<file path="src/rtl/sm3_unpad_core.sv">
// sm3_unpad_core
// Strips SM3 padding from a stream of 512-bit padded blocks. The result is the
// original message as a stream of left-aligned 32-bit words with a byte mask.
//
// Ports
//   clk, rst             : clock, asynchronous active-high reset
//   pad_inpt_d_i         : padded block word (big-endian, word 0 first)
//   pad_inpt_vld_i/rdy_o : input handshake
//   pad_inpt_lst_i       : marks word 15 of the final padded block
//   msg_otpt_d_o         : recovered message word, left-aligned
//   msg_otpt_vld_byte_o  : valid-byte mask (MSB = bits [31:24])
//   msg_otpt_vld_o/rdy_i : output handshake
//   msg_otpt_lst_o       : marks the final message word
//   unpad_done_o         : one-cycle pulse at the end of every message
//   unpad_err_o          : sticky error, cleared by the next accepted input word
//
// Optional build macro SM3_UNPAD_FMT_CHK_EN: when it is defined, the block also
// scans the padding content (0x80 marker and zero fill) and the length limit
// before it emits the final words. CALC then takes up to 17 cycles.
module sm3_unpad_core (
    input  logic        clk,
    input  logic        rst,
    input  logic [31:0] pad_inpt_d_i,
    input  logic        pad_inpt_vld_i,
    output logic        pad_inpt_rdy_o,
    input  logic        pad_inpt_lst_i,
    output logic [31:0] msg_otpt_d_o,
    output logic [3:0]  msg_otpt_vld_byte_o,
    output logic        msg_otpt_vld_o,
    input  logic        msg_otpt_rdy_i,
    output logic        msg_otpt_lst_o,
    output logic        unpad_done_o,
    output logic        unpad_err_o
);

    typedef enum logic [1:0] {RCV, EMIT_BLK, CALC, EMIT_LST} state_t;

    state_t      state;
    logic [31:0] mem [2][16];
    logic        wbank;      // bank being written; the pending bank is always ~wbank
    logic        pending;
    logic [3:0]  wcnt;
    logic [3:0]  ecnt;
    logic        rd_bank;
    logic [6:0]  rem_cnt;    // bytes still to emit in EMIT_LST (at most 119)
    logic [60:0] emitted;

    logic        in_fire;
    logic        out_free;
    logic [63:0] bit_len;
    logic [60:0] rem_full;
    logic        len_bad;
    logic [31:0] rd_word;
    logic        calc_err;
    logic        calc_fin;
    logic [6:0]  calc_rem;

    assign in_fire  = pad_inpt_vld_i & pad_inpt_rdy_o;
    // The output register may be loaded when it is empty or drains this cycle.
    assign out_free = ~msg_otpt_vld_o | msg_otpt_rdy_i;
    assign bit_len  = {mem[wbank][14], mem[wbank][15]};
    assign rem_full = bit_len[63:3] - emitted;
    assign rd_word  = mem[rd_bank][ecnt];

    // If emitted exceeds the byte count, the subtraction underflows to a huge
    // value. The range check below then rejects it.
    always_comb begin
        len_bad = (bit_len[2:0] != 3'd0);
        if (pending)
            len_bad = len_bad | (rem_full > 61'd119) | (rem_full < 61'd56);
        else
            len_bad = len_bad | (rem_full > 61'd55);
    end

    function automatic logic [3:0] tail_mask(input logic [6:0] n);
        case (n)
            7'd1:    tail_mask = 4'b1000;
            7'd2:    tail_mask = 4'b1100;
            7'd3:    tail_mask = 4'b1110;
            default: tail_mask = 4'b1111;
        endcase
    endfunction

    function automatic logic [31:0] byte_expand(input logic [3:0] m);
        byte_expand = {{8{m[3]}}, {8{m[2]}}, {8{m[1]}}, {8{m[0]}}};
    endfunction

`ifdef SM3_UNPAD_FMT_CHK_EN
    // Scan phase: cycle scnt (1..16) checks word scnt-1 of the pending bank and
    // the same word of the last bank. Positions count from the first byte of the
    // message that is still buffered.
    logic [4:0] scnt;
    logic [3:0] k;
    logic [6:0] base_lst;
    logic       fmt_ok;

    function automatic logic word_ok(input logic [31:0] w, input logic [6:0] base,
                                     input logic [6:0] rem);
        logic [6:0] p;
        logic [7:0] b;
        word_ok = 1'b1;
        for (int j = 0; j < 4; j++) begin
            p = base + 7'(j);
            b = w[31-8*j -: 8];
            if (p == rem)
                word_ok = word_ok & (b == 8'h80);
            else if (p > rem)
                word_ok = word_ok & (b == 8'h00);
        end
    endfunction

    assign k        = 4'(scnt - 5'd1);
    assign base_lst = pending ? (7'd64 + {1'b0, k, 2'b00}) : {1'b0, k, 2'b00};

    always_comb begin
        fmt_ok = 1'b1;
        if (pending && !word_ok(mem[~wbank][k], {1'b0, k, 2'b00}, rem_cnt))
            fmt_ok = 1'b0;
        if (k <= 4'd13 && !word_ok(mem[wbank][k], base_lst, rem_cnt))
            fmt_ok = 1'b0;
    end

    always_comb begin
        calc_rem = rem_cnt;
        calc_fin = (scnt == 5'd16);
        if (scnt == 5'd0)
            calc_err = len_bad | (bit_len >= 64'hFFFF_FFFF_FFFF_FE00);
        else
            calc_err = ~fmt_ok;
    end
`else
    assign calc_rem = rem_full[6:0];
    assign calc_err = len_bad;
    assign calc_fin = 1'b1;
`endif

    // Buffer storage is not reset; its contents do not matter after reset.
    always_ff @(posedge clk) begin
        if (in_fire)
            mem[wbank][wcnt] <= pad_inpt_d_i;
    end

    always_ff @(posedge clk or posedge rst) begin
        if (rst) begin
            state               <= RCV;
            pad_inpt_rdy_o      <= 1'b0;
            wbank               <= 1'b0;
            pending             <= 1'b0;
            wcnt                <= 4'd0;
            ecnt                <= 4'd0;
            rd_bank             <= 1'b0;
            rem_cnt             <= 7'd0;
            emitted             <= 61'd0;
            msg_otpt_d_o        <= 32'd0;
            msg_otpt_vld_byte_o <= 4'd0;
            msg_otpt_vld_o      <= 1'b0;
            msg_otpt_lst_o      <= 1'b0;
            unpad_done_o        <= 1'b0;
            unpad_err_o         <= 1'b0;
`ifdef SM3_UNPAD_FMT_CHK_EN
            scnt                <= 5'd0;
`endif
        end else begin
            unpad_done_o <= 1'b0;
            if (msg_otpt_vld_o && msg_otpt_rdy_i)
                msg_otpt_vld_o <= 1'b0;

            case (state)
                RCV: begin
                    pad_inpt_rdy_o <= 1'b1;
`ifdef SM3_UNPAD_FMT_CHK_EN
                    scnt <= 5'd0;
`endif
                    if (in_fire) begin
                        unpad_err_o <= 1'b0;
                        wcnt        <= wcnt + 4'd1;
                        if (pad_inpt_lst_i && wcnt != 4'd15) begin
                            // A truncated final block drops the whole message.
                            unpad_err_o  <= 1'b1;
                            unpad_done_o <= 1'b1;
                            pending      <= 1'b0;
                            emitted      <= 61'd0;
                            wcnt         <= 4'd0;
                        end else if (wcnt == 4'd15) begin
                            if (pad_inpt_lst_i) begin
                                state          <= CALC;
                                pad_inpt_rdy_o <= 1'b0;
                            end else if (!pending) begin
                                pending <= 1'b1;
                                wbank   <= ~wbank;
                            end else begin
                                state          <= EMIT_BLK;
                                pad_inpt_rdy_o <= 1'b0;
                                rd_bank        <= ~wbank;
                                ecnt           <= 4'd0;
                            end
                        end
                    end
                end

                EMIT_BLK: begin
                    if (out_free) begin
                        msg_otpt_vld_o      <= 1'b1;
                        msg_otpt_d_o        <= rd_word;
                        msg_otpt_vld_byte_o <= 4'b1111;
                        msg_otpt_lst_o      <= 1'b0;
                        emitted             <= emitted + 61'd4;
                        ecnt                <= ecnt + 4'd1;
                        // The last word is already in the output register, so
                        // the drained bank can be refilled at once. The bank just
                        // filled becomes the pending one.
                        if (ecnt == 4'd15) begin
                            state          <= RCV;
                            pad_inpt_rdy_o <= 1'b1;
                            wbank          <= ~wbank;
                        end
                    end
                end

                CALC: begin
                    if (calc_err) begin
                        unpad_err_o    <= 1'b1;
                        unpad_done_o   <= 1'b1;
                        state          <= RCV;
                        pad_inpt_rdy_o <= 1'b1;
                        pending        <= 1'b0;
                        emitted        <= 61'd0;
                    end else if (calc_fin) begin
                        if (calc_rem == 7'd0) begin
                            unpad_done_o   <= 1'b1;
                            state          <= RCV;
                            pad_inpt_rdy_o <= 1'b1;
                            pending        <= 1'b0;
                            emitted        <= 61'd0;
                        end else begin
                            state   <= EMIT_LST;
                            rem_cnt <= calc_rem;
                            rd_bank <= pending ? ~wbank : wbank;
                            ecnt    <= 4'd0;
                        end
                    end
`ifdef SM3_UNPAD_FMT_CHK_EN
                    else begin
                        if (scnt == 5'd0)
                            rem_cnt <= rem_full[6:0];
                        scnt <= scnt + 5'd1;
                    end
`endif
                end

                EMIT_LST: begin
                    if (msg_otpt_lst_o) begin
                        if (msg_otpt_vld_o && msg_otpt_rdy_i) begin
                            unpad_done_o   <= 1'b1;
                            msg_otpt_lst_o <= 1'b0;
                            state          <= RCV;
                            pad_inpt_rdy_o <= 1'b1;
                            pending        <= 1'b0;
                            emitted        <= 61'd0;
                            ecnt           <= 4'd0;
                        end
                    end else if (out_free) begin
                        msg_otpt_vld_o <= 1'b1;
                        if (rem_cnt <= 7'd4) begin
                            msg_otpt_vld_byte_o <= tail_mask(rem_cnt);
                            msg_otpt_d_o        <= rd_word & byte_expand(tail_mask(rem_cnt));
                            msg_otpt_lst_o      <= 1'b1;
                        end else begin
                            msg_otpt_vld_byte_o <= 4'b1111;
                            msg_otpt_d_o        <= rd_word;
                            rem_cnt             <= rem_cnt - 7'd4;
                            ecnt                <= ecnt + 4'd1;
                            // After the pending bank, continue with the last bank.
                            if (ecnt == 4'd15)
                                rd_bank <= wbank;
                        end
                    end
                end

                default: state <= RCV;
            endcase
        end
    end

endmodule
</file>
<file path="config.mk">
export PLATFORM = asap7
export DESIGN_NAME = sm3_unpad_core
export DESIGN_NICKNAME = d
export VERILOG_FILES = /design/src/rtl/sm3_unpad_core.sv
export SDC_FILE = /design/constraint.sdc
export NUM_CORES = 1
export LEC_CHECK = 0
export BUFFER_PORTS_ARGS = -buffer_cell BUFx2_ASAP7_75t_R
export CORE_MARGIN = 1
export CORE_UTILIZATION = 50
export CORNER = BC
export CTS_CLUSTER_DIAMETER = 15
export CTS_CLUSTER_SIZE = 24
export DETAILED_ROUTE_END_ITERATION = 8
export PLACE_DENSITY = 0.7
export SKIP_LAST_GASP = 1
export SYNTH_ARGS = -nofsm -noshare
export SYNTH_HDL_FRONTEND = slang
export SYNTH_SLANG_ARGS = --single-unit
</file>
<file path="constraint.sdc">
# times in ps, capacitances in fF
create_clock -name clk -period 520 [get_ports clk]
set_clock_uncertainty 10 [all_clocks]
set_input_delay 0 -clock clk [delete_from_list [all_inputs] [get_ports clk]]
set_output_delay 0 -clock clk [all_outputs]
set_load 5 [all_outputs]
</file>
==> reports/qor_table.md, run 1 <==
| Result | This run | Unit |
|---|---|---|
| Run status | finished, violations left | - |
| Violated checks | setup timing | - |
| Number of pins exceeding their max-slew limit in the final report | 0 | - |
| Count of nets after finishing | 7321 | - |
| Period utilization | 101 | % |
| Gr usage total | 13.2 | % |
| Total vias in the final route | 65243 | - |
| Leading area contributor after synthesis | DFFHQNx1_ASAP7_75t_R | - |
| Total power consumption of the routed design | 7.19 | mW |
| Maximum frequency from static timing analysis | 1.90 | GHz |
| Per-cell routed wire length | 2.93 | µm |
| Core Util, Final | 52.4 | % |
| CP arrival | 582 | ps |
| Final hold violation count | 0 | - |
| CP required | 575 | ps |
| Most area-consuming cells after synthesis | DFFHQNx1_ASAP7_75t_R 33%, AO21x1_ASAP7_75t_R 13%, NOR2x1_ASAP7_75t_R 10%, OA211x2_ASAP7_75t_R 7.0%, NAND2x1_ASAP7_75t_R 5.2% | - |
| Number of buffers inserted during clock tree synthesis | 54 | - |
| Top fanout value on the critical path | 24 | - |
| IR drop worst, VDD | 4520 | µV |
| Critical path, cell by cell | BUFx6f, BUFx6f, NAND2x1, OA21x2, XOR2x2, AND4x1, AND4x1, OA211x2, OR3x1, BUFx3, NOR2x1, OR5x1, OR5x1, OR5x1, NOR3x1, BUFx6f, BUFx3, OR3x1, OA21x2 | - |
| Clock slew at the register clock pins of the worst setup and hold paths | 19 | ps |
| Root buffer cell | BUFx8_ASAP7_75t_R | - |
| Post-detailed-route count of antenna-violating nets | 0 | - |
| Core outline area | 1780 | µm² |
| Dpl hpwl | 15200 | µm |
| Static leakage | 639 | nW |
| Final Hold Slack | 5.20 | ps |
| Share of the synthesized area in the top cell type | 33.3 | % |
| Routed wire length | 22600 | µm |
| Maximum count of clock buffers along a single path | 3 | - |
| Clock latency reported for the late side of the worst-skew pair | 85 | ps |
| Nature of the critical path endpoint | flip-flop | - |
| Global-route wire length before repair | 32800 | µm |
| Largest stage delay on the critical path | 50 | ps |
| Aggregate negative setup slack | -55.2 | ps |
| Post-Place Cells | 7396 | - |
| Setup repair after global routing missed its margin | yes | - |
| Largest net degree at the start of global routing | 94 | - |
| Share of cells above drive strength 1 | 26.7 | % |
| Total Die Area | 1970 | µm² |
| Die Span X | 44.4 | µm |
| Transition time of the tightest slew-check pin | 312 | ps |
| Setup slack after layout | -7.14 | ps |
| Share of synthesized registers carrying an async set or reset | 10.5 | % |
| Standard-cell rows | 156 | - |
| Worst min-delay path startpoint | pad_inpt_d_i[21] | - |
| CP Launch Type | flip-flop | - |
| Cells after synthesis | 7196 | - |
| Buffers and inverters on the worst path | 5 | - |
| Crit path launch | wbank$_DFFE_PP0P_ | - |
| Number of levels the H-tree was split into | 2 | - |
| Average instance area after synthesis | 0.125 | µm² |
| Seq/Total Area, Yosys | 38.4 | % |
| Final Critical Period | 527 | ps |
| Class of the most critical hold timing path | input port to flip-flop | - |
| TritonRoute pass-1 iters | 7 | - |
| Startpoint-to-endpoint class of the critical path | flip-flop to flip-flop | - |
| Number of library cell types mapped by synthesis | 38 | - |
| DRC marker count from the first detailed-route iteration | 1471 | - |
| Count of pins on the block boundary | 78 | - |
| # port buffers | 77 | - |
| Layout filler cell count | 8947 | - |
| Vias in the first global route | 55348 | - |
| Synthesized cell area | 897 | µm² |
| Top Family by Delay on Critical Path | simple AND/OR/NAND/NOR gates | - |
| Most repeated cell in the gate-level netlist after synthesis | AO21x1_ASAP7_75t_R | - |
| Chip height | 44.4 | µm |
| Number of max-cap violations | 0 | - |
| Commonest cells in the synthesized netlist | 1284 x AO21x1_ASAP7_75t_R, 1069 x NOR2x1_ASAP7_75t_R, 1024 x DFFHQNx1_ASAP7_75t_R | - |
| Cell with the biggest individual delay on the critical path | DFFASRHQNx1_ASAP7_75t_R | - |
| Main flop type after synthesis | DFFHQNx1_ASAP7_75t_R | - |
| Drt drc | 0 | - |
| Initial standard-cell utilization of the core | 50.4 | % |
| Start of the worst register-to-register path | wbank$_DFFE_PP0P_ | - |
| Clock sinks | 1144 | - |
| Power density normalized to cell area | 7710 | nW/µm² |
| Post-detailed-route via-to-cell ratio | 8.48 | - |
| Yosys synthesis warning count | 1 | - |
| Final std cells w/o fill | 7696 | - |
| Synth Register Bits | 1144 | - |
| Grt ovf | 0 | - |
| Total of endpoints with negative setup slack in the final report | 27 | - |
| Signed area change from the synthesized netlist to the final layout | 4.05 | % |
| Clock tree from TritonCTS | built | - |
| Routability cong. | 0.658 | - |
| Ant. Diodes | 0 | - |
| Slew Limit Headroom | 2.36 | % |
stage by stage:
step	cell area [µm²]	setup WS, ps
finish	933	-7.14
global route	933	-0.984
CTS	932	7.13
detailed placement	897	15.7
global placement	897	20.0
floorplan	902	-0.378
worst reg2reg max path: cells and delay by family, from the launching register on:
family | cells | stage delay, ps
AOI/OAI and AO/OA | 3 | 61
xor gates and xnor gates | 1 | 29
buffers and inverters | 5 | 102
DFF | 1 | 50
and+or+nand+nor | 10 | 258
worst paths after layout:
path	to	slack, ps	cells past startpoint
hold reg to reg	msg_otpt_vld_byte_o[3]$_DFFE_PP0P_	28	1
min in group asynchronous	msg_otpt_d_o[10]$_DFFE_PP0P_	10	9
setup reg to reg	state[0]$_DFFE_PP0P_	-7	19
max in group asynchronous	msg_otpt_d_o[31]$_DFFE_PP0P_	379	9
hold / removal	mem[1][53]$_DFFE_PP_	5	6
setup / recovery	state[0]$_DFFE_PP0P_	-7	19
placed cells by master, fill, tap and decap left out, types with 188 or more instances in the layout:
cell,count
AO21x1_ASAP7_75t_R,1283
NAND2x1_ASAP7_75t_R,533
INVx1_ASAP7_75t_R,555
OA211x2_ASAP7_75t_R,539
BUFx3_ASAP7_75t_R,188
OA21x2_ASAP7_75t_R,218
BUFx2_ASAP7_75t_R,310
NOR2x1_ASAP7_75t_R,1068
DFFHQNx1_ASAP7_75t_R,1024
AND2x2_ASAP7_75t_R,205
state kept, by name, indices dropped and copies added, names as in the netlist, 2 cells and up:
register / cells
wcnt: 4
state: 2
mem: 1024
ecnt: 4
emitted: 59
msg_otpt_vld_byte_o: 4
msg_otpt_d_o: 32
rem_cnt: 7
area by class of cell:
cell class                      instances  area (µm²)  area share (%)
Clock inverter                          4        1.14           0.122
Multi-Input combinational cell       4877         484            51.9
Tap cell                              391        11.4            1.22
Sequential cell                      1144         344            36.9
Timing Repair Buffer                  527        44.5            4.77
Tie cell                              120        5.25           0.563
Inverter                              560        24.6            2.64
Clock buffer                           73        18.3            1.96
layer usage:
metal,routed length (µm),vias up,track usage (%)
M3,11000,4417,27.3
M1,-,24401,-
M4,2660,431,2.57
M2,8350,35984,32.2
M6,19,0,0.0968
M5,567,10,2.23
M7,0,-,0
cell families (layout without fill, tap and decap cells):
group / count (synthesis) / after routing / synth area share [%]
fa+ha+maj: 61 / 61 / 0.893
compound gates: 2291 / 2291 / 26.4
other cells: 1 / 120 / 0.00488
flops: 1144 / 1144 / 38.4
buf+inv: 1175 / 1164 / 7.75
simple gates: 2374 / 2374 / 23.9
xor+xnor: 150 / 151 / 2.68
what timing repair did:
item,4_1_cts,5_1_grt
hold buffers,216,0
hold endpoints to repair,1128,0
resized for setup,0,15
endpoints found under the setup margin,0,34
setup buffers,0,6
where the power goes:
group	leakage (nW)	switching (mW)	internal, mW	total (mW)
registers	145	0.285	3.75	4.04
logic	477	0.476	0.556	1.03
clock network	18.4	1.13	0.990	2.12
total	639	1.89	5.30	7.19
Power figures use the tool's default switching activity.
==> run 2: changes to the inputs <==
- PLACE_DENSITY: 0.7 -> not set
- PLACE_DENSITY_LB_ADDON: not set -> 0.08
- SLEW_MARGIN: not set -> 0
==> run 2 against run 1 <==
The run now ends clean. Via count increased by 0.41%. Combinational power about the same. Power up 1.0%. Sequential power about the same. Fmax grew 1.5%. Clock power increased by 3%. Flip-flop and latch count stayed put. Non-clock buffer count increased by 45.
==> reports/qor_table.md, run 2 (same netlist as run 1, synthesis figures left out) <==
| Result | This run | Unit | Change |
|---|---|---|---|
| Total Die Area | 1970 | µm² | unchanged |
| Root buffer cell | BUFx8_ASAP7_75t_R | - |  |
| Count of pins on the block boundary | 78 | - | unchanged |
| Power density normalized to cell area | 7730 | nW/µm² | +0.31% |
| Core outline area | 1780 | µm² | unchanged |
| Run status | finished clean | - |  |
| Share of cells above drive strength 1 | 27.4 | % | +0.71 points |
| Critical register-to-register path endpoint | emitted[3]$_DFFE_PP0P_ | - |  |
| CP Launch Type | flip-flop | - |  |
| CP required | 578 | ps | +3 ps |
| Number of pins exceeding their max-slew limit in the final report | 0 | - | unchanged |
| Most flops, register | mem | - |  |
| Most common library cell in the layout ignoring fill and taps | AO21x1_ASAP7_75t_R | - |  |
| Critical path, cell by cell | BUFx6f, BUFx6f, BUFx3, OA21x2, XNOR2x2, AND4x1, AND4x2, AND3x1, AND2x2, AOI211x1, OR4x1, OR4x1, OR5x1, NOR3x1, BUFx6f, BUFx12f, OR3x1, AO21x1 | - |  |
| Chip height | 44.4 | µm | unchanged |
| Static leakage | 648 | nW | +1.4% |
| Clock sinks | 1144 | - | unchanged |
| Clock latency reported for the late side of the worst-skew pair | 90 | ps | +5 ps |
| Global-route wire length before repair | 34100 | µm | +4.1% |
| Layout filler cell count | 9335 | - | +4.3% |
| Flop2flop setup slack | 0.8 | ps | +8 ps |
| Per-cell routed wire length | 3.10 | µm | +5.7% |
| Clock tree from TritonCTS | built | - |  |
| Gr usage total | 14.0 | % | +0.78 points |
| Standard-cell rows | 156 | - | unchanged |
| Final hold violation count | 0 | - | unchanged |
| Startpoint-to-endpoint class of the critical path | flip-flop to flip-flop | - |  |
| Class of the most critical hold timing path | input port to flip-flop | - |  |
| # port buffers | 77 | - | unchanged |
| Top cell by count, worst path | BUFx6f_ASAP7_75t_R | - |  |
| TritonRoute pass-1 iters | 4 | - | -3 |
| DRC marker count from the first detailed-route iteration | 1597 | - | +8.6% |
| Most used routing layer | M2 | - |  |
| Post-detailed-route via-to-cell ratio | 8.46 | - | -0.21% |
| Transition time of the tightest slew-check pin | 288 | ps | -24.8 ps |
| Most frequent cells in the layout | 1281 x AO21x1_ASAP7_75t_R, 1067 x NOR2x1_ASAP7_75t_R, 1024 x DFFHQNx1_ASAP7_75t_R | - |  |
| GR Layer Usage M2 | 35.1 | % | +2.8 points |
| Clock slew at the register clock pins of the worst setup and hold paths | 15 | ps | -4 ps |
| Post-detailed-route count of antenna-violating nets | 0 | - | unchanged |
| Largest net degree at the start of global routing | 100 | - | +6.4% |
| Nature of the critical path endpoint | flip-flop | - |  |
| GR Layer Usage M3 | 28.4 | % | +1.1 points |
| Depth of the worst hold-timing path | 7 | - | +1 |
| Final Hold Slack | 11.3 | ps | +6.06 ps |
| Aggregate negative setup slack | 0 | ps | +55.2 ps |
| Worst r2r path cells | 18 | - | -1 |
| Number of levels the H-tree was split into | 2 | - | unchanged |
| Start of the worst register-to-register path | wbank$_DFFE_PP0P_ | - |  |
| Count of nets after finishing | 7365 | - | +0.60% |
| Number of buffers inserted during clock tree synthesis | 54 | - | unchanged |
| Maximum count of clock buffers along a single path | 3 | - | unchanged |
| Number of max-cap violations | 0 | - | unchanged |
| Signed area change from the synthesized netlist to the final layout | 4.77 | % |  |
| Maximum frequency from static timing analysis | 1.93 | GHz | +1.5% |
| Worst min-delay path startpoint | pad_inpt_d_i[17] | - |  |
| Slew Limit Headroom | 10.1 | % | +7.8 points |
| Die Span X | 44.4 | µm | unchanged |
| Largest stage delay on the critical path | 57 | ps | +7 ps |
| Routability cong. | 0.648 | - | -1.5% |
| Grt ovf | 0 | - | unchanged |
| Endpoint of the worst hold-timing path | mem[1][49]$_DFFE_PP_ | - |  |
| Drt drc | 0 | - | unchanged |
| IR drop worst, VDD | 3740 | µV | -17% |
| Vias in the first global route | 54971 | - | -0.68% |
| Top fanout value on the critical path | 20 | - | -17% |
| Cell with the biggest individual delay on the critical path | DFFASRHQNx1_ASAP7_75t_R | - |  |
| CP arrival | 577 | ps | -5 ps |
| Routed wire length | 24000 | µm | +6.4% |
| Total of endpoints with negative setup slack in the final report | 0 | - | -100% |
| Period utilization | 99.9 | % | -1.5 points |
| Total vias in the final route | 65511 | - | +0.41% |
| Ant. Diodes | 0 | - | unchanged |
| Initial standard-cell utilization of the core | 50.4 | % | unchanged |
| Dpl hpwl | 15900 | µm | +4.6% |
| Final Critical Period | 519 | ps | -7.89 ps |
| Largest register FFs | 1024 | - | unchanged |
| Global routing M4 resource utilization | 2.58 | % | +0.0097 points |
| Biggest registers after layout | mem (1024), emitted (59), msg_otpt_d_o (32) | - |  |
[run 2: changes by cell type in the layout (fill, tap and decap cells not counted), sizes merged]
cell	change
XNOR2	-1
INV	+1
BUF	+50
CKINVDC	-2
[run 2: timing repair]
action,in CTS,in global routing
resized for setup,0,61
hold buffers,224,0
endpoints found under the setup margin,0,56
hold endpoints to repair,1139,0
setup buffers,0,46
[run 2: worst max path at each step]
stage,start,end,depth (start not counted)
2_1_floorplan,emitted[3]$_DFFE_PP0P_,emitted[60]$_DFFE_PP0P_,14
3_3_place_gp,wbank$_DFFE_PP0P_,rem_cnt[4]$_DFFE_PP0P_,17
3_5_place_dp,wbank$_DFFE_PP0P_,ecnt[1]$_DFFE_PP0P_,19
4_1_cts,wbank$_DFFE_PP0P_,ecnt[1]$_DFFE_PP0P_,19
5_1_grt,wbank$_DFFE_PP0P_,emitted[16]$_DFFE_PP0P_,19
6_report,wbank$_DFFE_PP0P_,emitted[3]$_DFFE_PP0P_,18
[run 2: cell type report]
cell class	instances	area (µm²)	share of cell area, %
clock buffers	78	19.2	2.05
clock inverters	3	0.612	0.0652
inverters	560	24.6	2.62
multi-input cells	4876	484	51.5
flip-flops and latches	1144	344	36.6
well taps	391	11.4	1.21
tie cells	120	5.25	0.559
repair buffers	572	50.4	5.36
[run 2: critical path, delay by kind of cell (launching register included)]
family	cells	cell delay, ps
AOI/OAI and AO/OA	3	48
xor gates and xnor gates	1	29
buffers and inverters	5	103
DFF	1	57
and+or+nand+nor	9	230
[run 2: power by group]
group	switching (mW)	total, mW	internal (mW)
Clock	1.15	2.19	1.04
Combinational	0.481	1.04	0.558
Sequential	0.284	4.04	3.75
[run 2: per-layer routing]
metal,wire (µm),vias up
M6,0,0
M1,-,24493
M3,11500,3651
M2,9680,37016
M7,0,-
M5,583,2
M4,2270,349
[run 2: through the flow]
step	total power, mW	instances	cell area (µm²)	setup WS (ps)	utilization [%]
after floorplan	5.03	7315	902	-0.378	-
after global placement	5.13	7386	896	10.9	50.3
after detailed placement	5.14	7386	896	6.01	50.3
after CTS	7.27	7691	932	0.900	52.3
after global routing	7.43	7744	940	-1.93	52.8
final	7.26	7744	940	0.756	52.8
==> run 3: changes to the inputs <==
- REMOVE_ABC_BUFFERS: not set -> 1
==> run 3 against run 2 <==
The flow now finishes with violations (slew limit). Sequential power about the same. Worst setup slack improved by 0.11 ps. Die area unchanged. Critical endpoint is now emitted[53]$_DFFE_PP0P_. Flip-flop and latch count unchanged. Combinational power increased by 4%. First-iteration DRC count decreased by 8.9%. Fmax about the same. Wire length decreased by 0.98%. Clock power about the same. Register-to-register slack about the same. Largest power group unchanged. Final area increased by 0.92%.
==> reports/qor_table.md, run 3 (same netlist as run 1, synthesis figures left out) <==
| Result | This run | Unit | Change |
|---|---|---|---|
| Violated checks | slew limit | - |  |
| Detailed-routed wire length on M4 | 2050 | µm | -9.6% |
| Grt ovf | 0 | - | unchanged |
| Biggest registers after layout | mem (1024), emitted (59), msg_otpt_d_o (32) | - |  |
| Die Span X | 44.4 | µm | unchanged |
| GR Layer Usage M3 | 28.5 | % | +0.15 points |
| Clock slew at the register clock pins of the worst setup and hold paths | 19 | ps | +4 ps |
| Number of buffers inserted during clock tree synthesis | 54 | - | unchanged |
| Setup slack after layout | 0.869 | ps | +0.113 ps |
| CP Launch Type | flip-flop | - |  |
| Share of cells above drive strength 1 | 28.1 | % | +0.74 points |
| # port buffers | 77 | - | unchanged |
| Ant. Diodes | 0 | - | unchanged |
| Total Die Area | 1970 | µm² | unchanged |
| Global routing M4 resource utilization | 2.11 | % | -0.47 points |
| Number of pins exceeding their max-slew limit in the final report | 39 | - | +39 |
| Nature of the critical path endpoint | flip-flop | - |  |
| Static leakage | 659 | nW | +1.6% |
| Largest net degree at the start of global routing | 105 | - | +5.0% |
| Post-route M2 wirelength | 9650 | µm | -0.28% |
| IR drop worst, VDD | 3980 | µV | +6.5% |
| Class of the most critical hold timing path | input port to flip-flop | - |  |
| Start of the worst register-to-register path | wbank$_DFFE_PP0P_ | - |  |
| CP required | 577 | ps | about the same |
| Signed area change from the synthesized netlist to the final layout | 5.74 | % |  |
| Flop2flop setup slack | 0.9 | ps | about the same |
| Count of nets after finishing | 7439 | - | +1.0% |
| Total power consumption of the routed design | 7.29 | mW | +0.36% |
| Setup repair after global routing missed its margin | yes | - |  |
| Routability cong. | 0.664 | - | +2.4% |
| Number of max-cap violations | 0 | - | unchanged |
| Core Util, Final | 53.2 | % | +0.49 points |
| Total vias in the final route | 65610 | - | +0.15% |
| Most used routing layer | M2 | - |  |
| Global-route wire length before repair | 33900 | µm | -0.63% |
| Clock sinks | 1144 | - | unchanged |
| Final hold violation count | 0 | - | unchanged |
| GR Layer Usage M2 | 34.9 | % | -0.21 points |
| Most flops, register | mem | - |  |
| Per-cell routed wire length | 3.04 | µm | -2.0% |
| Post-detailed-route via-to-cell ratio | 8.39 | - | -0.87% |
| Startpoint-to-endpoint class of the critical path | flip-flop to flip-flop | - |  |
| Count of pins on the block boundary | 78 | - | unchanged |
| Drt drc | 0 | - | unchanged |
| CP arrival | 576 | ps | about the same |
| Slew Limit Headroom | -6.55 | % | -17 points |
| Chip height | 44.4 | µm | unchanged |
| Worst r2r path cells | 20 | - | +2 |
| Clock tree from TritonCTS | built | - |  |
| Number of levels the H-tree was split into | 2 | - | unchanged |
| Total of endpoints with negative setup slack in the final report | 0 | - | unchanged |
| Layout filler cell count | 9437 | - | +1.1% |
| Most frequent cells in the layout | 1280 x AO21x1_ASAP7_75t_R, 1068 x NOR2x1_ASAP7_75t_R, 1024 x DFFHQNx1_ASAP7_75t_R | - |  |
| Final Critical Period | 519 | ps | -0.113 ps |
| Crit path launch | wbank$_DFFE_PP0P_ | - |  |
| Critical register-to-register path endpoint | emitted[53]$_DFFE_PP0P_ | - |  |
| Routed wire length | 23800 | µm | -0.98% |
| Amount of wire on M3 after detailed routing | 11500 | µm | +0.59% |
| Standard-cell rows | 156 | - | unchanged |
| Vias in the first global route | 55259 | - | +0.52% |
| Gr usage total | 13.9 | % | -0.12 points |
| Root buffer cell | BUFx8_ASAP7_75t_R | - |  |
| Most common library cell in the layout ignoring fill and taps | AO21x1_ASAP7_75t_R | - |  |
| Dpl hpwl | 16000 | µm | +0.59% |
| DP Worst Slack | 8.60 | ps | +2.59 ps |
| Clock latency reported for the late side of the worst-skew pair | 90 | ps | about the same |
| Core outline area | 1780 | µm² | unchanged |
| Period utilization | 99.8 | % | about the same |
| Transition time of the tightest slew-check pin | 341 | ps | +53.4 ps |
| Maximum count of clock buffers along a single path | 3 | - | unchanged |
| Critical Path End | emitted[53]$_DFFE_PP0P_ | - |  |
| DRC marker count from the first detailed-route iteration | 1455 | - | -8.9% |
| Power density normalized to cell area | 7690 | nW/µm² | -0.55% |
| Post-detailed-route count of antenna-violating nets | 0 | - | unchanged |
| TritonRoute pass-1 iters | 6 | - | +2 |
| Initial standard-cell utilization of the core | 50.4 | % | unchanged |
| Largest register FFs | 1024 | - | unchanged |
| Maximum frequency from static timing analysis | 1.93 | GHz | about the same |
| Top fanout value on the critical path | 8 | - | -60% |
| Run status | finished, violations left | - |  |
[run 3: changes by cell type in the layout (fill, tap and decap cells not counted), moves of 2 or more]
cell | previous run | this run
BUFx2_ASAP7_75t_R | 321 | 342
BUFx6f_ASAP7_75t_R | 48 | 62
BUFx12f_ASAP7_75t_R | 5 | 15
BUFx4_ASAP7_75t_R | 1 | 3
AND4x1_ASAP7_75t_R | 52 | 56
BUFx3_ASAP7_75t_R | 211 | 244
BUFx16f_ASAP7_75t_R | 55 | 50
AND2x4_ASAP7_75t_R | 1 | 6
AND4x2_ASAP7_75t_R | 21 | 17
BUFx4f_ASAP7_75t_R | 1 | 6
AND2x2_ASAP7_75t_R | 204 | 199
[run 3: repair_timing]
item | CTS | global route
resized for setup | 0 | 86
setup buffers | 0 | 84
hold endpoints to repair | 1204 | 0
setup endpoints to repair | 0 | 39
hold buffers | 238 | 0
[run 3: area by class of cell]
type	instances	area, µm²	area share (%)
clock buffer	82	18.9	2.00
multi-input combinational	4876	484	51.1
sequential	1144	344	36.3
inverter	560	24.6	2.60
timing repair buffer	646	58.5	6.16
clock inverter	5	1.22	0.129
tie	120	5.25	0.554
tap	391	11.4	1.20
[run 3: power by group]
group          switching (mW)  internal [mW]  leakage, nW
combinational           0.495          0.587          495
sequential              0.277           3.75          145
clock                    1.16           1.02         19.1
total                    1.93           5.36          659
[run 3: metrics by stage]
step,area [µm²],instances,hold slack (ps),setup TNS (ps)
finish,948,7824,7.15,0
global route,948,7824,4.75,-82.6
CTS,936,7732,0.0916,0
detailed placement,899,7407,3.89,0
global placement,899,7407,4.22,0
floorplan,857,6700,-6.42,-370950
[run 3: worst min path at each step]
stage | from | to | depth (start not counted)
finish | pad_inpt_d_i[28] | mem[0][60]$_DFFE_PP_ | 7
global route | pad_inpt_d_i[24] | mem[0][56]$_DFFE_PP_ | 7
CTS | pad_inpt_d_i[14] | mem[1][366]$_DFFE_PP_ | 7
detailed placement | rst | rem_cnt[5]$_DFFE_PP0P_ | 2
global placement | rst | rem_cnt[5]$_DFFE_PP0P_ | 2
floorplan | pad_inpt_d_i[10] | mem[0][106]$_DFFE_PP_ | 1
[run 3: critical path, cell delays in order, from the launching register on]
cell and delay (ps):
DFFASRHQNx1_ASAP7_75t_R 50, BUFx3_ASAP7_75t_R 20, BUFx6f_ASAP7_75t_R 16, BUFx12f_ASAP7_75t_R 15, NAND2x1_ASAP7_75t_R 10, OA21x2_ASAP7_75t_R 21, XOR2x2_ASAP7_75t_R 32, AND4x1_ASAP7_75t_R 29
BUFx3_ASAP7_75t_R 18, AND2x2_ASAP7_75t_R 16, AO221x1_ASAP7_75t_R 26, AO21x1_ASAP7_75t_R 18, XNOR2x2_ASAP7_75t_R 25, OR4x1_ASAP7_75t_R 29, OR4x1_ASAP7_75t_R 24, OR5x1_ASAP7_75t_R 41
NOR3x1_ASAP7_75t_R 23, BUFx3_ASAP7_75t_R 23, BUFx6f_ASAP7_75t_R 16, OR3x1_ASAP7_75t_R 14, OA21x2_ASAP7_75t_R 15
[run 3: per-layer routing]
layer | vias up | share of wire (%)
M7 | - | 0.10
M2 | 36985 | 41
M4 | 321 | 8.6
M3 | 3648 | 49
M6 | 4 | 0.013
M5 | 6 | 2.1
M1 | 24646 | -
